**src/rtl/spi_pkg.sv**
```systemverilog
// Shared types for the SPI master: controller state encoding and mode bit positions.
package spi_pkg;

    typedef enum logic [2:0] {
        S_IDLE,
        S_GAP,
        S_LEAD,
        S_XFER,
        S_TRAIL
    } spi_state_e;

    // mode port is {CPOL, CPHA}
    localparam int unsigned MODE_CPHA = 0;
    localparam int unsigned MODE_CPOL = 1;

endpackage

```
**src/rtl/spi_irq_sync.sv**
```systemverilog
// Peripheral interrupt capture: 2-flop synchroniser, active-edge detect and sticky pending flags.
module spi_irq_sync
    import spi_pkg::*;
#(
    parameter int unsigned NUM_IRQ = 2,
    parameter bit          ACT_LOW = 1'b1
) (
    input  logic               clk_i,
    input  logic               rst_ni,
    input  logic [NUM_IRQ-1:0] irq_i,
    input  logic [NUM_IRQ-1:0] clear_i,
    output logic [NUM_IRQ-1:0] pending_o
);

    // Sync chain resets to the inactive level so reset release cannot fake an edge.
    localparam logic [NUM_IRQ-1:0] IDLE_LVL = {NUM_IRQ{ACT_LOW}};

    logic [NUM_IRQ-1:0] s1_q, s2_q, s3_q, pending_q;
    logic [NUM_IRQ-1:0] edge_d;

    always_comb begin
        edge_d = ACT_LOW ? (s3_q & ~s2_q) : (~s3_q & s2_q);
    end

    always_ff @(posedge clk_i or negedge rst_ni) begin
        if (!rst_ni) begin
            s1_q      <= IDLE_LVL;
            s2_q      <= IDLE_LVL;
            s3_q      <= IDLE_LVL;
            pending_q <= '0;
        end else begin
            s1_q      <= irq_i;
            s2_q      <= s1_q;
            s3_q      <= s2_q;
            pending_q <= (pending_q & ~clear_i) | edge_d;
        end
    end

    assign pending_o = pending_q;

endmodule

```
**src/rtl/spi_multi_master.sv**
```systemverilog
// SPI master with NUM_CS chip selects, per-transaction CPOL/CPHA, CS hold for bursts
// and latched peripheral interrupts.
module spi_multi_master
    import spi_pkg::*;
#(
    parameter int unsigned NUM_CS      = 2,
    parameter int unsigned DATA_W      = 8,
    parameter int unsigned HALF_DIV    = 4,
    parameter int unsigned NUM_IRQ     = 2,
    parameter int unsigned IRQ_ACT_LOW = 1
) (
    input  logic                          clk_clk,
    input  logic                          reset_reset_n,
    input  logic                          start,
    // One spare code point so out-of-range selects stay representable and can be rejected.
    input  logic [$clog2(NUM_CS+1)-1:0]   cs_sel,
    input  logic [1:0]                    mode,
    input  logic                          hold_cs,
    input  logic [DATA_W-1:0]             tx_data,
    output logic                          busy,
    output logic                          done,
    output logic                          err,
    output logic [DATA_W-1:0]             rx_data,
    output logic                          spi_sck,
    output logic                          spi_mosi,
    input  logic                          spi_miso,
    output logic [NUM_CS-1:0]             spi_cs_n,
    input  logic [NUM_IRQ-1:0]            irq_in,
    input  logic [NUM_IRQ-1:0]            irq_clear,
    output logic [NUM_IRQ-1:0]            irq_pending
);

    localparam int unsigned CS_W   = $clog2(NUM_CS + 1);
    localparam int unsigned HALF_N = 2 * DATA_W;
    localparam int unsigned HALF_W = $clog2(HALF_N);
    localparam int unsigned DIV_W  = (HALF_DIV > 1) ? $clog2(HALF_DIV) : 1;
    localparam logic [DIV_W-1:0]  DIV_LAST  = DIV_W'(HALF_DIV - 1);
    localparam logic [HALF_W-1:0] HALF_LAST = HALF_W'(HALF_N - 1);

    spi_state_e          state_q;
    logic [DIV_W-1:0]    div_q;
    logic [HALF_W-1:0]   half_q;
    logic                sck_q, mosi_q, busy_q, done_q, err_q;
    logic                cpha_q, hold_q, held_q;
    logic [NUM_CS-1:0]   cs_n_q;
    logic [CS_W-1:0]     sel_q, held_sel_q;
    logic [DATA_W-1:0]   tx_sh_q, rx_sh_q, rx_data_q;
    logic                miso_s1_q, miso_s2_q, smp1_q, smp2_q;

    logic                tick_d, edge_d, lead_d, shift_d, sample_d;
    logic [HALF_W-1:0]   edge_idx_d;
    logic [NUM_CS-1:0]   req_mask_d, sel_mask_d;

    // edge_idx_d is the half-period about to start; even indices are leading SCK edges.
    always_comb begin
        tick_d     = (div_q == DIV_LAST);
        edge_idx_d = (state_q == S_LEAD) ? '0 : half_q + 1'b1;
        edge_d     = tick_d && ((state_q == S_LEAD) ||
                                (state_q == S_XFER && half_q != HALF_LAST));
        lead_d     = ~edge_idx_d[0];
        shift_d    = edge_d && (cpha_q ? lead_d : (!lead_d && edge_idx_d != HALF_LAST));
        sample_d   = edge_d && (cpha_q ? !lead_d : lead_d);
        req_mask_d = ~(NUM_CS'(1) << cs_sel);
        sel_mask_d = ~(NUM_CS'(1) << sel_q);
    end

    always_ff @(posedge clk_clk or negedge reset_reset_n) begin
        if (!reset_reset_n) begin
            state_q    <= S_IDLE;
            div_q      <= '0;
            half_q     <= '0;
            sck_q      <= 1'b0;
            mosi_q     <= 1'b0;
            busy_q     <= 1'b0;
            done_q     <= 1'b0;
            err_q      <= 1'b0;
            cpha_q     <= 1'b0;
            hold_q     <= 1'b0;
            held_q     <= 1'b0;
            cs_n_q     <= '1;
            sel_q      <= '0;
            held_sel_q <= '0;
            tx_sh_q    <= '0;
            rx_data_q  <= '0;
        end else begin
            done_q <= 1'b0;
            err_q  <= 1'b0;
            unique case (state_q)
                S_IDLE: begin
                    if (start) begin
                        if (cs_sel >= CS_W'(NUM_CS)) begin
                            err_q <= 1'b1;
                        end else begin
                            busy_q <= 1'b1;
                            div_q  <= '0;
                            sel_q  <= cs_sel;
                            cpha_q <= mode[MODE_CPHA];
                            hold_q <= hold_cs;
                            held_q <= 1'b0;
                            sck_q  <= mode[MODE_CPOL];
                            if (mode[MODE_CPHA]) begin
                                mosi_q  <= 1'b0;
                                tx_sh_q <= tx_data;
                            end else begin
                                mosi_q  <= tx_data[DATA_W-1];
                                tx_sh_q <= tx_data << 1;
                            end
                            if (held_q && held_sel_q != cs_sel) begin
                                cs_n_q  <= '1;
                                state_q <= S_GAP;
                            end else begin
                                cs_n_q  <= req_mask_d;
                                state_q <= S_LEAD;
                            end
                        end
                    end
                end
                S_GAP: begin
                    if (tick_d) begin
                        div_q   <= '0;
                        cs_n_q  <= sel_mask_d;
                        state_q <= S_LEAD;
                    end else begin
                        div_q <= div_q + 1'b1;
                    end
                end
                S_LEAD: begin
                    if (tick_d) begin
                        div_q   <= '0;
                        half_q  <= '0;
                        sck_q   <= ~sck_q;
                        state_q <= S_XFER;
                    end else begin
                        div_q <= div_q + 1'b1;
                    end
                end
                S_XFER: begin
                    if (tick_d) begin
                        div_q <= '0;
                        if (half_q == HALF_LAST) begin
                            state_q <= S_TRAIL;
                        end else begin
                            half_q <= half_q + 1'b1;
                            sck_q  <= ~sck_q;
                        end
                    end else begin
                        div_q <= div_q + 1'b1;
                    end
                end
                S_TRAIL: begin
                    if (tick_d) begin
                        div_q     <= '0;
                        state_q   <= S_IDLE;
                        busy_q    <= 1'b0;
                        done_q    <= 1'b1;
                        rx_data_q <= rx_sh_q;
                        mosi_q    <= 1'b0;
                        if (hold_q) begin
                            held_q     <= 1'b1;
                            held_sel_q <= sel_q;
                        end else begin
                            cs_n_q <= '1;
                        end
                    end else begin
                        div_q <= div_q + 1'b1;
                    end
                end
                default: state_q <= S_IDLE;
            endcase
            if (shift_d) begin
                mosi_q  <= tx_sh_q[DATA_W-1];
                tx_sh_q <= tx_sh_q << 1;
            end
        end
    end

    // Capture is delayed two cycles after each sampling edge to line up with the miso
    // synchroniser, so rx bits reflect the pin level at the SCK edge itself.
    always_ff @(posedge clk_clk or negedge reset_reset_n) begin
        if (!reset_reset_n) begin
            miso_s1_q <= 1'b0;
            miso_s2_q <= 1'b0;
            smp1_q    <= 1'b0;
            smp2_q    <= 1'b0;
            rx_sh_q   <= '0;
        end else begin
            miso_s1_q <= spi_miso;
            miso_s2_q <= miso_s1_q;
            smp1_q    <= sample_d;
            smp2_q    <= smp1_q;
            if (smp2_q) begin
                rx_sh_q <= {rx_sh_q[DATA_W-2:0], miso_s2_q};
            end
        end
    end

    spi_irq_sync #(
        .NUM_IRQ (NUM_IRQ),
        .ACT_LOW (IRQ_ACT_LOW != 0)
    ) u_irq_sync (
        .clk_i     (clk_clk),
        .rst_ni    (reset_reset_n),
        .irq_i     (irq_in),
        .clear_i   (irq_clear),
        .pending_o (irq_pending)
    );

    assign busy     = busy_q;
    assign done     = done_q;
    assign err      = err_q;
    assign rx_data  = rx_data_q;
    assign spi_sck  = sck_q;
    assign spi_mosi = mosi_q;
    assign spi_cs_n = cs_n_q;

endmodule

```
**config.mk**
```make
export PLATFORM = asap7
export DESIGN_NAME = spi_multi_master
export DESIGN_NICKNAME = d
export VERILOG_FILES = /design/src/rtl/spi_pkg.sv /design/src/rtl/spi_irq_sync.sv /design/src/rtl/spi_multi_master.sv
export SDC_FILE = /design/constraint.sdc
export NUM_CORES = 1
export LEC_CHECK = 0
export ABC_CLOCK_PERIOD_IN_PS = 430
export BUFFER_PORTS_ARGS = -buffer_cell BUFx2_ASAP7_75t_R
export CAP_MARGIN = 0
export CORE_UTILIZATION = 55
export CORNER = BC
export DETAILED_ROUTE_END_ITERATION = 16
export HOLD_SLACK_MARGIN = 6.0
export PLACE_DENSITY = 0.77
export SETUP_SLACK_MARGIN = 50.0
export SYNTH_ARGS = -nofsm -noshare
export SYNTH_HDL_FRONTEND = slang
export SYNTH_HIERARCHICAL = 1
export SYNTH_MINIMUM_KEEP_SIZE = 0
export SYNTH_SLANG_ARGS = --single-unit
```
**constraint.sdc**
```tcl
# times in ps, capacitances in fF
create_clock -name clk_clk -period 430 [get_ports clk_clk]
set_input_delay 86 -clock clk_clk [delete_from_list [all_inputs] [get_ports clk_clk]]
set_output_delay 86 -clock clk_clk [all_outputs]
set_load 1 [all_outputs]
```
==> metrics.yaml, run 1 <==
outcome:
  status: "finished clean"
critical_path:
  r2r-start: "state_q[0]"
  cp-start-kind: "register"
  r2r_slack_ps: 152
  critical_path.cell_chain: "AND3x1 -> AND3x1 -> OA211x2 -> AO221x2 -> OAI21x1"
  critical_path_class: "register to register"
  crit_fanout: 18
  r2r_cells: 5
  critPathLaunch: "state_q[0]"
  timing.rr.end: "tx_sh_q[3]"
  cp_slowest_stage_delay_ps: 94
  crit_arrival_ps: 310
  cp_data_required_time_ps: 462
  end_kind: "register"
  cpMaxStageDelayCell: "DFFASRHQNx1"
  crit_top_cell: "AND3x1"
placement:
  dp_hpwl_um: 480
  place.gp.congestion: 0.518
  post_dp_cell_area_um2: 49.2
  numPlacedInstances: 431
  place_ws_ps: 158
  port_buffers: 37
layout:
  nNetsFinal: 399
  fin_util_pct: 66.9
  final_area_um2: 50.9
  area_growth_pct: 17.7
  fin_cells: 447
  drive_above_1_share_pct: 30.5
  diodes: 0
power_and_ir_drop:
  power_density_nw_per_um2: 16700
  power_frac_clock_pct: 19.4
  combPwrFrac_pct: 38.6
  p_leak_nw: 23.3
  power.switching_uw: 327
  p_seq_share_pct: 41.9
  power.internal_uw: 524
  switching_share_pct: 38.4
  peakVddDrop_v: 0.00371
sta:
  timing.final.hold_violations: 0
  max_freq_mhz: 3600
  fin_crit_ps: 278
  rsz0062_at_grt: "false"
  tightest_slew_ps: 209
  finalSetupViolCount: 0
  post-route-period-util_pct: 64.6
  slew_violations: 0
  setup_ws_ps: 152
  fin_setup_tns_ps: 0
  clock_skew_ps: 3.82
  relSlewSlack_pct: 34.5
detailed_routing:
  drc_errors: 0
  drt-initial-drc-count: 123
  ant_nets: 0
  viasPerCell: 6.22
  num_vias: 2779
  first_pass_iters: 3
  routed_wl_um: 692
  wl_per_cell_um: 1.55
yosys:
  avgSynthCellArea_um2: 0.152
  ys_seq_area_share_pct: 51.8
  yosys_warnings: 33
  synth-async-reset-ratio_pct: 100
  synth.most_common_cell: "DFFASRHQNx1"
  yosysTopAreaCell: "DFFASRHQNx1"
  netlist_instances: 285
  synthTopCellsByCount: "DFFASRHQNx1 (59), INVx1 (47), OA21x2 (30)"
  synth_top_area_share_pct: 51.8
  syn_area_um2: 43.2
  synth.distinct_cells: 37
  ys.flop_type: "DFFASRHQNx1"
  yosys-top-cells-area: "DFFASRHQNx1 (52%), OA21x2 (7.1%), NAND2x1 (5.7%)"
  ys_ff_latch: 59
clocking:
  cts_tree: "built"
  htree_num_levels: 3
  postCtsSetupBuffers: 0
  clkLatencyLatePin_ps: 46
  clkSlewWorstSetupHoldPaths_ps: 25
  cts-root-buf: "BUFx2"
  cts_num_sinks: 59
  post_cts_resized: 0
  holdBufCountCts: 0
  ctsLongestPathBuffers: 2
  cts_made_buffers: 9
floorplanning:
  die_area_um2: 118
  start_util_pct: 56.8
  core_region_area_um2: 76.0
  num_rows: 32
  io_pins: 38
  fp.dieH_um: 10.9
  die_x_um: 10.9
worst_hold_path:
  hold_class: "register to register"
  min_to: "u_irq_sync/pending_o[1]"
  hold_start: "u_irq_sync/s3_q[1]"
  hold_path_depth: 1
global_route:
  grt_pass1_wl_mm: 1.15
  grt_overflow: 0
  grt_pass1_vias: 2603
  grtUsageTotal_pct: 7.41
  grt_start_max_net_pins: 60
flow_run:
  max_cap_violations: 0
area by class of cell:
| type | count | area [um2] |
|---|---|---|
| clock buffer | 12 | 1.36 |
| clock inverter | 4 | 0.350 |
| fill | 433 | 25.2 |
| inverter | 51 | 2.36 |
| multi-input combinational | 161 | 17.3 |
| sequential | 59 | 22.4 |
| tap | 64 | 1.87 |
| tie | 59 | 2.58 |
| timing repair buffer | 37 | 2.70 |
registers in the layout, summed over array words and instances (netlist names), 3 cells and up:
register,cells
half_q,4
rx_data,8
rx_sh_q,8
state_q,3
tx_sh_q,8
worst max-delay path: cells and delay by family (launching register included):
| family | cells | cell delay [ps] |
|---|---|---|
| flip-flops | 1 | 94 |
| AND/OR/NAND/NOR | 2 | 82 |
| AO/OA/AOI/OAI | 3 | 80 |
stage by stage:
step | power [mW] | hold WS [ps]
after floorplan | 0.653 | 30.8
after global placement | 0.682 | 30.9
after detailed placement | 0.689 | 31.4
after CTS | 0.851 | 31.6
after global routing | 0.877 | 31.7
final | 0.851 | 31.2
how the worst max path moves through the flow:
stage | to | depth (start not counted)
after CTS | tx_sh_q[3] | 5
final | tx_sh_q[3] | 5
after detailed placement | tx_sh_q[3] | 5
after global placement | tx_sh_q[3] | 5
after floorplan | tx_sh_q[3] | 6
after global routing | tx_sh_q[3] | 5
cells in the final DEF (no fill, tap or decap), types with 7 or more instances in the layout:
| cell type | netlist | routed |
|---|---|---|
| BUFx2 | 6 | 46 |
| AND3x1 | 10 | 10 |
| AO21x1 | 14 | 14 |
| INVx1 | 47 | 47 |
| NAND2x1 | 28 | 28 |
| OR3x1 | 7 | 7 |
| OA21x2 | 30 | 30 |
| OAI21x1 | 9 | 9 |
| AO221x1 | 8 | 8 |
| DFFASRHQNx1 | 59 | 59 |
| AOI21x1 | 7 | 7 |
| OA211x2 | 10 | 10 |
| TIEHIx1 | 2 | 59 |
metal layers:
layer  vias to the layer above  global-route usage [%]  wire length [um]
M2                        1535                    15.5               253
M7                           -                       0                 0
M5                           0                    2.85                23
M4                          33                    2.71                57
M6                           0                       0                 0
M3                         132                    15.3               358
M1                        1079                       -                 -
power by group through the flow:
stage / combinational, mW / sequential, mW / clock [mW]
3_3_place_gp: 0.322 / 0.360 / 0
5_1_grt: 0.342 / 0.363 / 0.173
2_1_floorplan: 0.328 / 0.325 / 0
4_1_cts: 0.328 / 0.357 / 0.166
3_5_place_dp: 0.328 / 0.361 / 0
6_report: 0.329 / 0.357 / 0.165
kinds of logic after synthesis:
| kind of cell | Yosys count | share of synthesized area [%] |
|---|---|---|
| compound gates | 87 | 22.7 |
| simple gates | 68 | 15.0 |
| buf+inv | 63 | 8.03 |
| flops | 59 | 51.8 |
| xor+xnor | 6 | 2.23 |
| other cells | 2 | 0.202 |
Power figures use the tool's default switching activity.
==> run 2: changes to the inputs <==
--- a/config.mk
+++ b/config.mk
@@ -5,7 +5,7 @@
 export SDC_FILE = /design/constraint.sdc
 export NUM_CORES = 1
 export LEC_CHECK = 0
-export ABC_CLOCK_PERIOD_IN_PS = 430
+export ABC_CLOCK_PERIOD_IN_PS = 260
 export BUFFER_PORTS_ARGS = -buffer_cell BUFx2_ASAP7_75t_R
 export CAP_MARGIN = 0
 export CORE_UTILIZATION = 55
==> constraint.sdc (replaced) <==
# times in ps, capacitances in fF
create_clock -name clk_clk -period 260 [get_ports clk_clk]
set_input_delay 52 -clock clk_clk [delete_from_list [all_inputs] [get_ports clk_clk]]
set_output_delay 52 -clock clk_clk [all_outputs]
set_load 1 [all_outputs]
==> run 2 against run 1 <==
Global-route usage is 0.57 points higher. Final area increased by 2.4%. Maximum frequency up 35%. Clock power increased by 65%. Combinational power rose by 85%. Worst setup slack got worse by 98 ps. Critical path depth did not move. Non-clock buffer count up 14. Sequential cell count stayed put. Clock skew rose by 0.23 ps. Routed wire length rose by 3.8%. Final cell count increased by 3.1%. Largest power group is now combinational logic. Highest routed layer unchanged.
==> metrics.yaml, run 2 (same netlist as run 1, synthesis figures left out) <==
critical_path:
  cpMaxStageDelayCell: "DFFASRHQNx1"
  critical_path.cell_chain: "BUFx3 -> NAND2x2 -> OR4x2 -> INVx3 -> OA21x2"
  crit_arrival_ps: 238  # -71 ps
  end_kind: "register"
  critical_path_class: "register to register"
  cp_slowest_stage_delay_ps: 58  # -36 ps
  crit_fanout: 17  # -1
  cp_data_required_time_ps: 292  # -170 ps
  cp-start-kind: "register"
sta:
  finalSetupViolCount: 0  # unchanged
  relSlewSlack_pct: 51.8  # +17 points
  rsz0062_at_grt: "false"
  max_freq_mhz: 4850  # +35%
  clock_skew_ps: 4.05  # +0.235 ps
  post-route-period-util_pct: 79.3  # +15 points
  fin_setup_tns_ps: 0  # unchanged
  fin_crit_ps: 206  # -71.6 ps
  whs_ps: 9.43  # -21.8 ps
  slew_violations: 0  # unchanged
  tightest_slew_ps: 154  # -55.1 ps
  timing.final.hold_violations: 0  # unchanged
  setup_ws_ps: 53.8  # -98.4 ps
floorplanning:
  die_x_um: 10.9  # unchanged
  num_rows: 32  # unchanged
  die_area_um2: 118  # unchanged
  core_region_area_um2: 76.0  # unchanged
  fp.dieH_um: 10.9  # unchanged
  start_util_pct: 56.8  # unchanged
  io_pins: 38  # unchanged
power_and_ir_drop:
  p_leak_nw: 24.5  # +5.1%
  peakVddDrop_v: 0.00618  # +67%
  power_density_nw_per_um2: 27600  # +65%
  totalPowerFinal_mw: 1.44  # +69%
global_route:
  grt_pass1_vias: 2791  # +7.2%
  grt_overflow: 0  # unchanged
  grtUsageTotal_pct: 7.98  # +0.57 points
  grt_pass1_wl_mm: 1.25  # +8.2%
  grt_start_max_net_pins: 42  # -30%
detailed_routing:
  drc_errors: 0  # unchanged
  ant_nets: 0  # unchanged
  drt-initial-drc-count: 43  # -65%
  viasPerCell: 6.32  # +1.6%
  routed_wl_um: 718  # +3.8%
  num_vias: 2913  # +4.8%
  wl_per_cell_um: 1.56  # +0.61%
  first_pass_iters: 3  # unchanged
placement:
  post_dp_cell_area_um2: 49.6  # +0.89%
  place.gp.congestion: 0.513  # -0.87%
  dp_hpwl_um: 514  # +7.0%
  numPlacedInstances: 436  # +1.2%
  port_buffers: 37  # unchanged
  place_ws_ps: 46.9  # -111 ps
layout:
  fin_cells: 461  # +3.1%
  area_growth_pct: 20.6
  diodes: 0  # unchanged
  fin_util_pct: 68.5  # +1.6 points
  final_area_um2: 52.1  # +2.4%
  nNetsFinal: 413  # +3.5%
  final_cell_mix: "DFFASRHQNx1 (59), TIEHIx1 (59), BUFx2 (49)"
  drive_above_1_share_pct: 33.0  # +2.4 points
worst_hold_path:
  hold_class: "input pin to register"
flow_run:
  max_cap_violations: 0  # unchanged
clocking:
  clkLatencyLatePin_ps: 45  # about the same
  cts_num_sinks: 59  # unchanged
  htree_num_levels: 3  # unchanged
  cts_tree: "built"
  ctsLongestPathBuffers: 2  # unchanged
  clkSlewWorstSetupHoldPaths_ps: 25  # about the same
  cts-root-buf: "BUFx2"
  cts_made_buffers: 9  # unchanged
outcome:
  status: "finished clean"
[run 2: power breakdown]
| part | leakage [nW] | internal (mW) | switching, mW |
|---|---|---|---|
| registers | 6.69 | 0.444 | 0.115 |
| clock network | 1.34 | 0.134 | 0.138 |
| logic | 16.4 | 0.315 | 0.294 |
[run 2: critical path, delay by kind of cell (launching register included)]
| kind | cells | cell delay (ps) |
|---|---|---|
| AOI/OAI and AO/OA | 1 | 21 |
| and+or+nand+nor | 2 | 60 |
| DFF | 1 | 58 |
| buffers and inverters | 2 | 50 |
[run 2: per-layer routing]
| metal | GRT usage (%) | wire length (um) |
|---|---|---|
| M6 | 0 | 0 |
| M2 | 17.0 | 273 |
| M4 | 2.51 | 58 |
| M3 | 16.3 | 360 |
| M5 | 3.26 | 26 |
| M7 | 0 | 0 |
[run 2: final timing paths]
kind	start	end	slack (ps)	cells after the start
min in group asynchronous	reset_reset_n	spi_sck	27	1
max reg2reg	state_q[1]	rx_data[6]	54	5
max	state_q[1]	rx_data[6]	54	5
min reg2reg	smp1_q	smp2_q	31	1
min	irq_clear[0]	u_irq_sync/pending_o[0]	9	2
max in group asynchronous	reset_reset_n	spi_mosi	164	2
[run 2: cell type report]
| type | count | area (um2) |
|---|---|---|
| fill | 422 | 23.9 |
| inverter | 51 | 2.36 |
| sequential | 59 | 22.4 |
| clock inverter | 4 | 0.350 |
| tap | 64 | 1.87 |
| clock buffer | 12 | 1.36 |
| multi-input combinational | 161 | 17.3 |
| timing repair buffer | 51 | 3.94 |
| tie | 59 | 2.58 |
[run 2: what timing repair did]
item / CTS / global route
gates cloned: 0 / 0
hold buffers: 3 / 0
setup endpoints to repair: 4 / 10
setup buffers: 5 / 1
hold endpoints to repair: 3 / 0
gates resized for setup: 0 / 0
pin swaps: 1 / 0
==> run 3: changes to the inputs <==
--- a/config.mk
+++ b/config.mk
@@ -5,7 +5,7 @@
 export SDC_FILE = /design/constraint.sdc
 export NUM_CORES = 1
 export LEC_CHECK = 0
-export ABC_CLOCK_PERIOD_IN_PS = 260
+export ABC_CLOCK_PERIOD_IN_PS = 200
 export BUFFER_PORTS_ARGS = -buffer_cell BUFx2_ASAP7_75t_R
 export CAP_MARGIN = 0
 export CORE_UTILIZATION = 55
==> constraint.sdc (replaced) <==
# times in ps, capacitances in fF
create_clock -name clk_clk -period 200 [get_ports clk_clk]
set_input_delay 40 -clock clk_clk [delete_from_list [all_inputs] [get_ports clk_clk]]
set_output_delay 40 -clock clk_clk [all_outputs]
set_load 1 [all_outputs]
==> run 3 against run 2 <==
Core utilization rose by 8.2 points. Sequential power rose by 28%. Largest cell class unchanged. Sequential cell count did not move. Worst setup slack got worse by 37 ps. Register-to-register slack got worse by 37 ps. Critical path depth rose by 1. Maximum frequency rose by 13%. Via count rose by 9.1%. Non-clock buffer count rose by 54. Clock-buffer cell count fell by 2. Global-route usage rose by 0.43 points.
==> metrics.yaml, run 3 (same netlist as run 1, synthesis figures left out) <==
sta:
  whs_ps: 10.4  # +0.979 ps
  rsz0062_at_grt: "true"
  fin_crit_ps: 183  # -23.1 ps
  relSlewSlack_pct: 57.5  # +5.8 points
  max_freq_mhz: 5460  # +13%
  clock_skew_ps: 3.79  # -0.263 ps
  setup_ws_ps: 16.8  # -36.9 ps
  finalSetupViolCount: 0  # unchanged
  fin_setup_tns_ps: 0  # unchanged
  tightest_slew_ps: 136  # -18.5 ps
  slew_violations: 0  # unchanged
  post-route-period-util_pct: 91.6  # +12 points
  timing.final.hold_violations: 0  # unchanged
clocking:
  ctsLongestPathBuffers: 2  # unchanged
  cts_made_buffers: 9  # unchanged
  cts_num_sinks: 59  # unchanged
  htree_num_levels: 3  # unchanged
  cts-root-buf: "BUFx2"
  clkLatencyLatePin_ps: 46  # about the same
  clkSlewWorstSetupHoldPaths_ps: 25  # about the same
  cts_tree: "built"
layout:
  fin_util_pct: 76.7  # +8.2 points
  fill_cells: 363  # -14%
  final_common_cell: "BUFx3"
  drive_above_1_share_pct: 42.7  # +9.7 points
  final_cell_mix: "BUFx3 (63), DFFASRHQNx1 (59), TIEHIx1 (59)"
  nNetsFinal: 470  # +14%
  area_growth_pct: 35.0
  fin_cells: 518  # +12%
  diodes: 0  # unchanged
  final_area_um2: 58.3  # +12%
floorplanning:
  fp.dieH_um: 10.9  # unchanged
  io_pins: 38  # unchanged
  num_rows: 32  # unchanged
  die_x_um: 10.9  # unchanged
  core_region_area_um2: 76.0  # unchanged
  start_util_pct: 56.8  # unchanged
  die_area_um2: 118  # unchanged
power_and_ir_drop:
  p_leak_nw: 31.4  # +28%
  totalPowerFinal_mw: 2.00  # +39%
  peakVddDrop_v: 0.00802  # +30%
  power_density_nw_per_um2: 34300  # +24%
detailed_routing:
  drt-initial-drc-count: 64  # +49%
  wl_m2_um: 290  # +6.2%
  dr_wl_m3_um: 412  # +14%
  ant_nets: 0  # unchanged
  routed_wl_um: 791  # +10%
  first_pass_iters: 4  # +1
  num_vias: 3177  # +9.1%
  wl_m4_um: 61  # +5.2%
  drc_errors: 0  # unchanged
  wl_per_cell_um: 1.53  # -2.0%
  viasPerCell: 6.13  # -2.9%
placement:
  place_ws_ps: 7.15  # -39.7 ps
  post_dp_cell_area_um2: 50.7  # +2.1%
  port_buffers: 37  # unchanged
  numPlacedInstances: 445  # +2.1%
  dp_hpwl_um: 519  # +1.1%
  place.gp.congestion: 0.517  # +0.80%
critical_path:
  cp_slowest_stage_delay_ps: 47  # -11 ps
  end_kind: "register"
  cp-start-kind: "register"
  critical_path.cell_chain: "BUFx3 -> AND3x4 -> AND3x4 -> OA211x2 -> AO221x1 -> OAI21x1"
  r2r_slack_ps: 17  # -37 ps
  cp_data_required_time_ps: 233  # -59 ps
  worst-path-buf-inv: 1  # -1
  r2r-start: "state_q[0]"
  crit_fanout: 8  # -9
  critPathLaunch: "state_q[0]"
  crit_arrival_ps: 216  # -22 ps
  timing.rr.end: "tx_sh_q[1]"
  r2r_cells: 6  # +1
  crit_top_cell: "AND3x4"
  critical_path_class: "register to register"
  cp_top_family: "compound AO/OA/AOI/OAI gates"
  cpMaxStageDelayCell: "DFFASRHQNx1"
global_route:
  grt_start_max_net_pins: 36  # -14%
  grtUsageTotal_pct: 8.41  # +0.43 points
  grt_pass1_vias: 2951  # +5.7%
  grt_pass1_wl_mm: 1.30  # +4.3%
  grt_overflow: 0  # unchanged
outcome:
  status: "finished clean"
worst_hold_path:
  hold_start: "tx_data[0]"
  min_to: "tx_sh_q[0]"
  hold_path_depth: 2  # unchanged
  hold_class: "input pin to register"
flow_run:
  max_cap_violations: 0  # unchanged
==> run 3: cell count changes in the layout (fill, tap and decap cells not counted), sizes merged <==
cell and change:
BUF +52, INV +3, CKINVDC +1, OAI22 +1
==> run 3: layer usage <==
metal	up-vias	GRT usage [%]	share of wire, %
M5	0	3.13	3.4
M6	0	0	0
M1	1224	-	-
M7	-	0	0
M2	1747	18.0	37
M3	173	17.6	52
M4	33	2.44	7.7
==> run 3: worst max path at each step <==
stage | depth (start not counted) | slack [ps] | end
floorplan | 5 | 16 | tx_sh_q[0]
finish | 6 | 17 | tx_sh_q[1]
CTS | 6 | 16 | tx_sh_q[3]
detailed placement | 6 | 7 | state_q[1]
global route | 6 | 14 | tx_sh_q[1]
global placement | 6 | 9 | state_q[1]
==> run 3: worst reg2reg max path: cells and delay by family (launching register included) <==
family,cells,stage delay [ps]
AND/OR/NAND/NOR,2,43
AO/OA/AOI/OAI,3,60
buffers and inverters,1,20
flip-flops,1,47
==> run 3: report_power, final <==
group	leakage, nW	internal [mW]	switching, mW
registers	6.69	0.577	0.136
logic	23.6	0.536	0.446
clock network	1.06	0.117	0.191
total	31.4	1.23	0.773
==> run 3: final cells by class <==
type,instances,area [um2],share of cell area (%)
Timing Repair inverter,2,0.146,0.250
Sequential cell,59,22.4,38.3
Timing Repair Buffer,105,9.42,16.2
Multi-Input combinational cell,162,17.9,30.7
Clock buffer,10,0.889,1.53
Inverter,51,2.41,4.13
Clock inverter,6,0.773,1.33
Tie cell,59,2.58,4.43
Tap cell,64,1.87,3.20
==> run 3: what timing repair did <==
item	CTS	global route
endpoints found under the setup margin	56	55
gates resized for setup	37	1
setup buffers	33	8
cloned	4	0
pin swaps	16	11
hold buffers	9	3
endpoints found under the hold margin	6	3
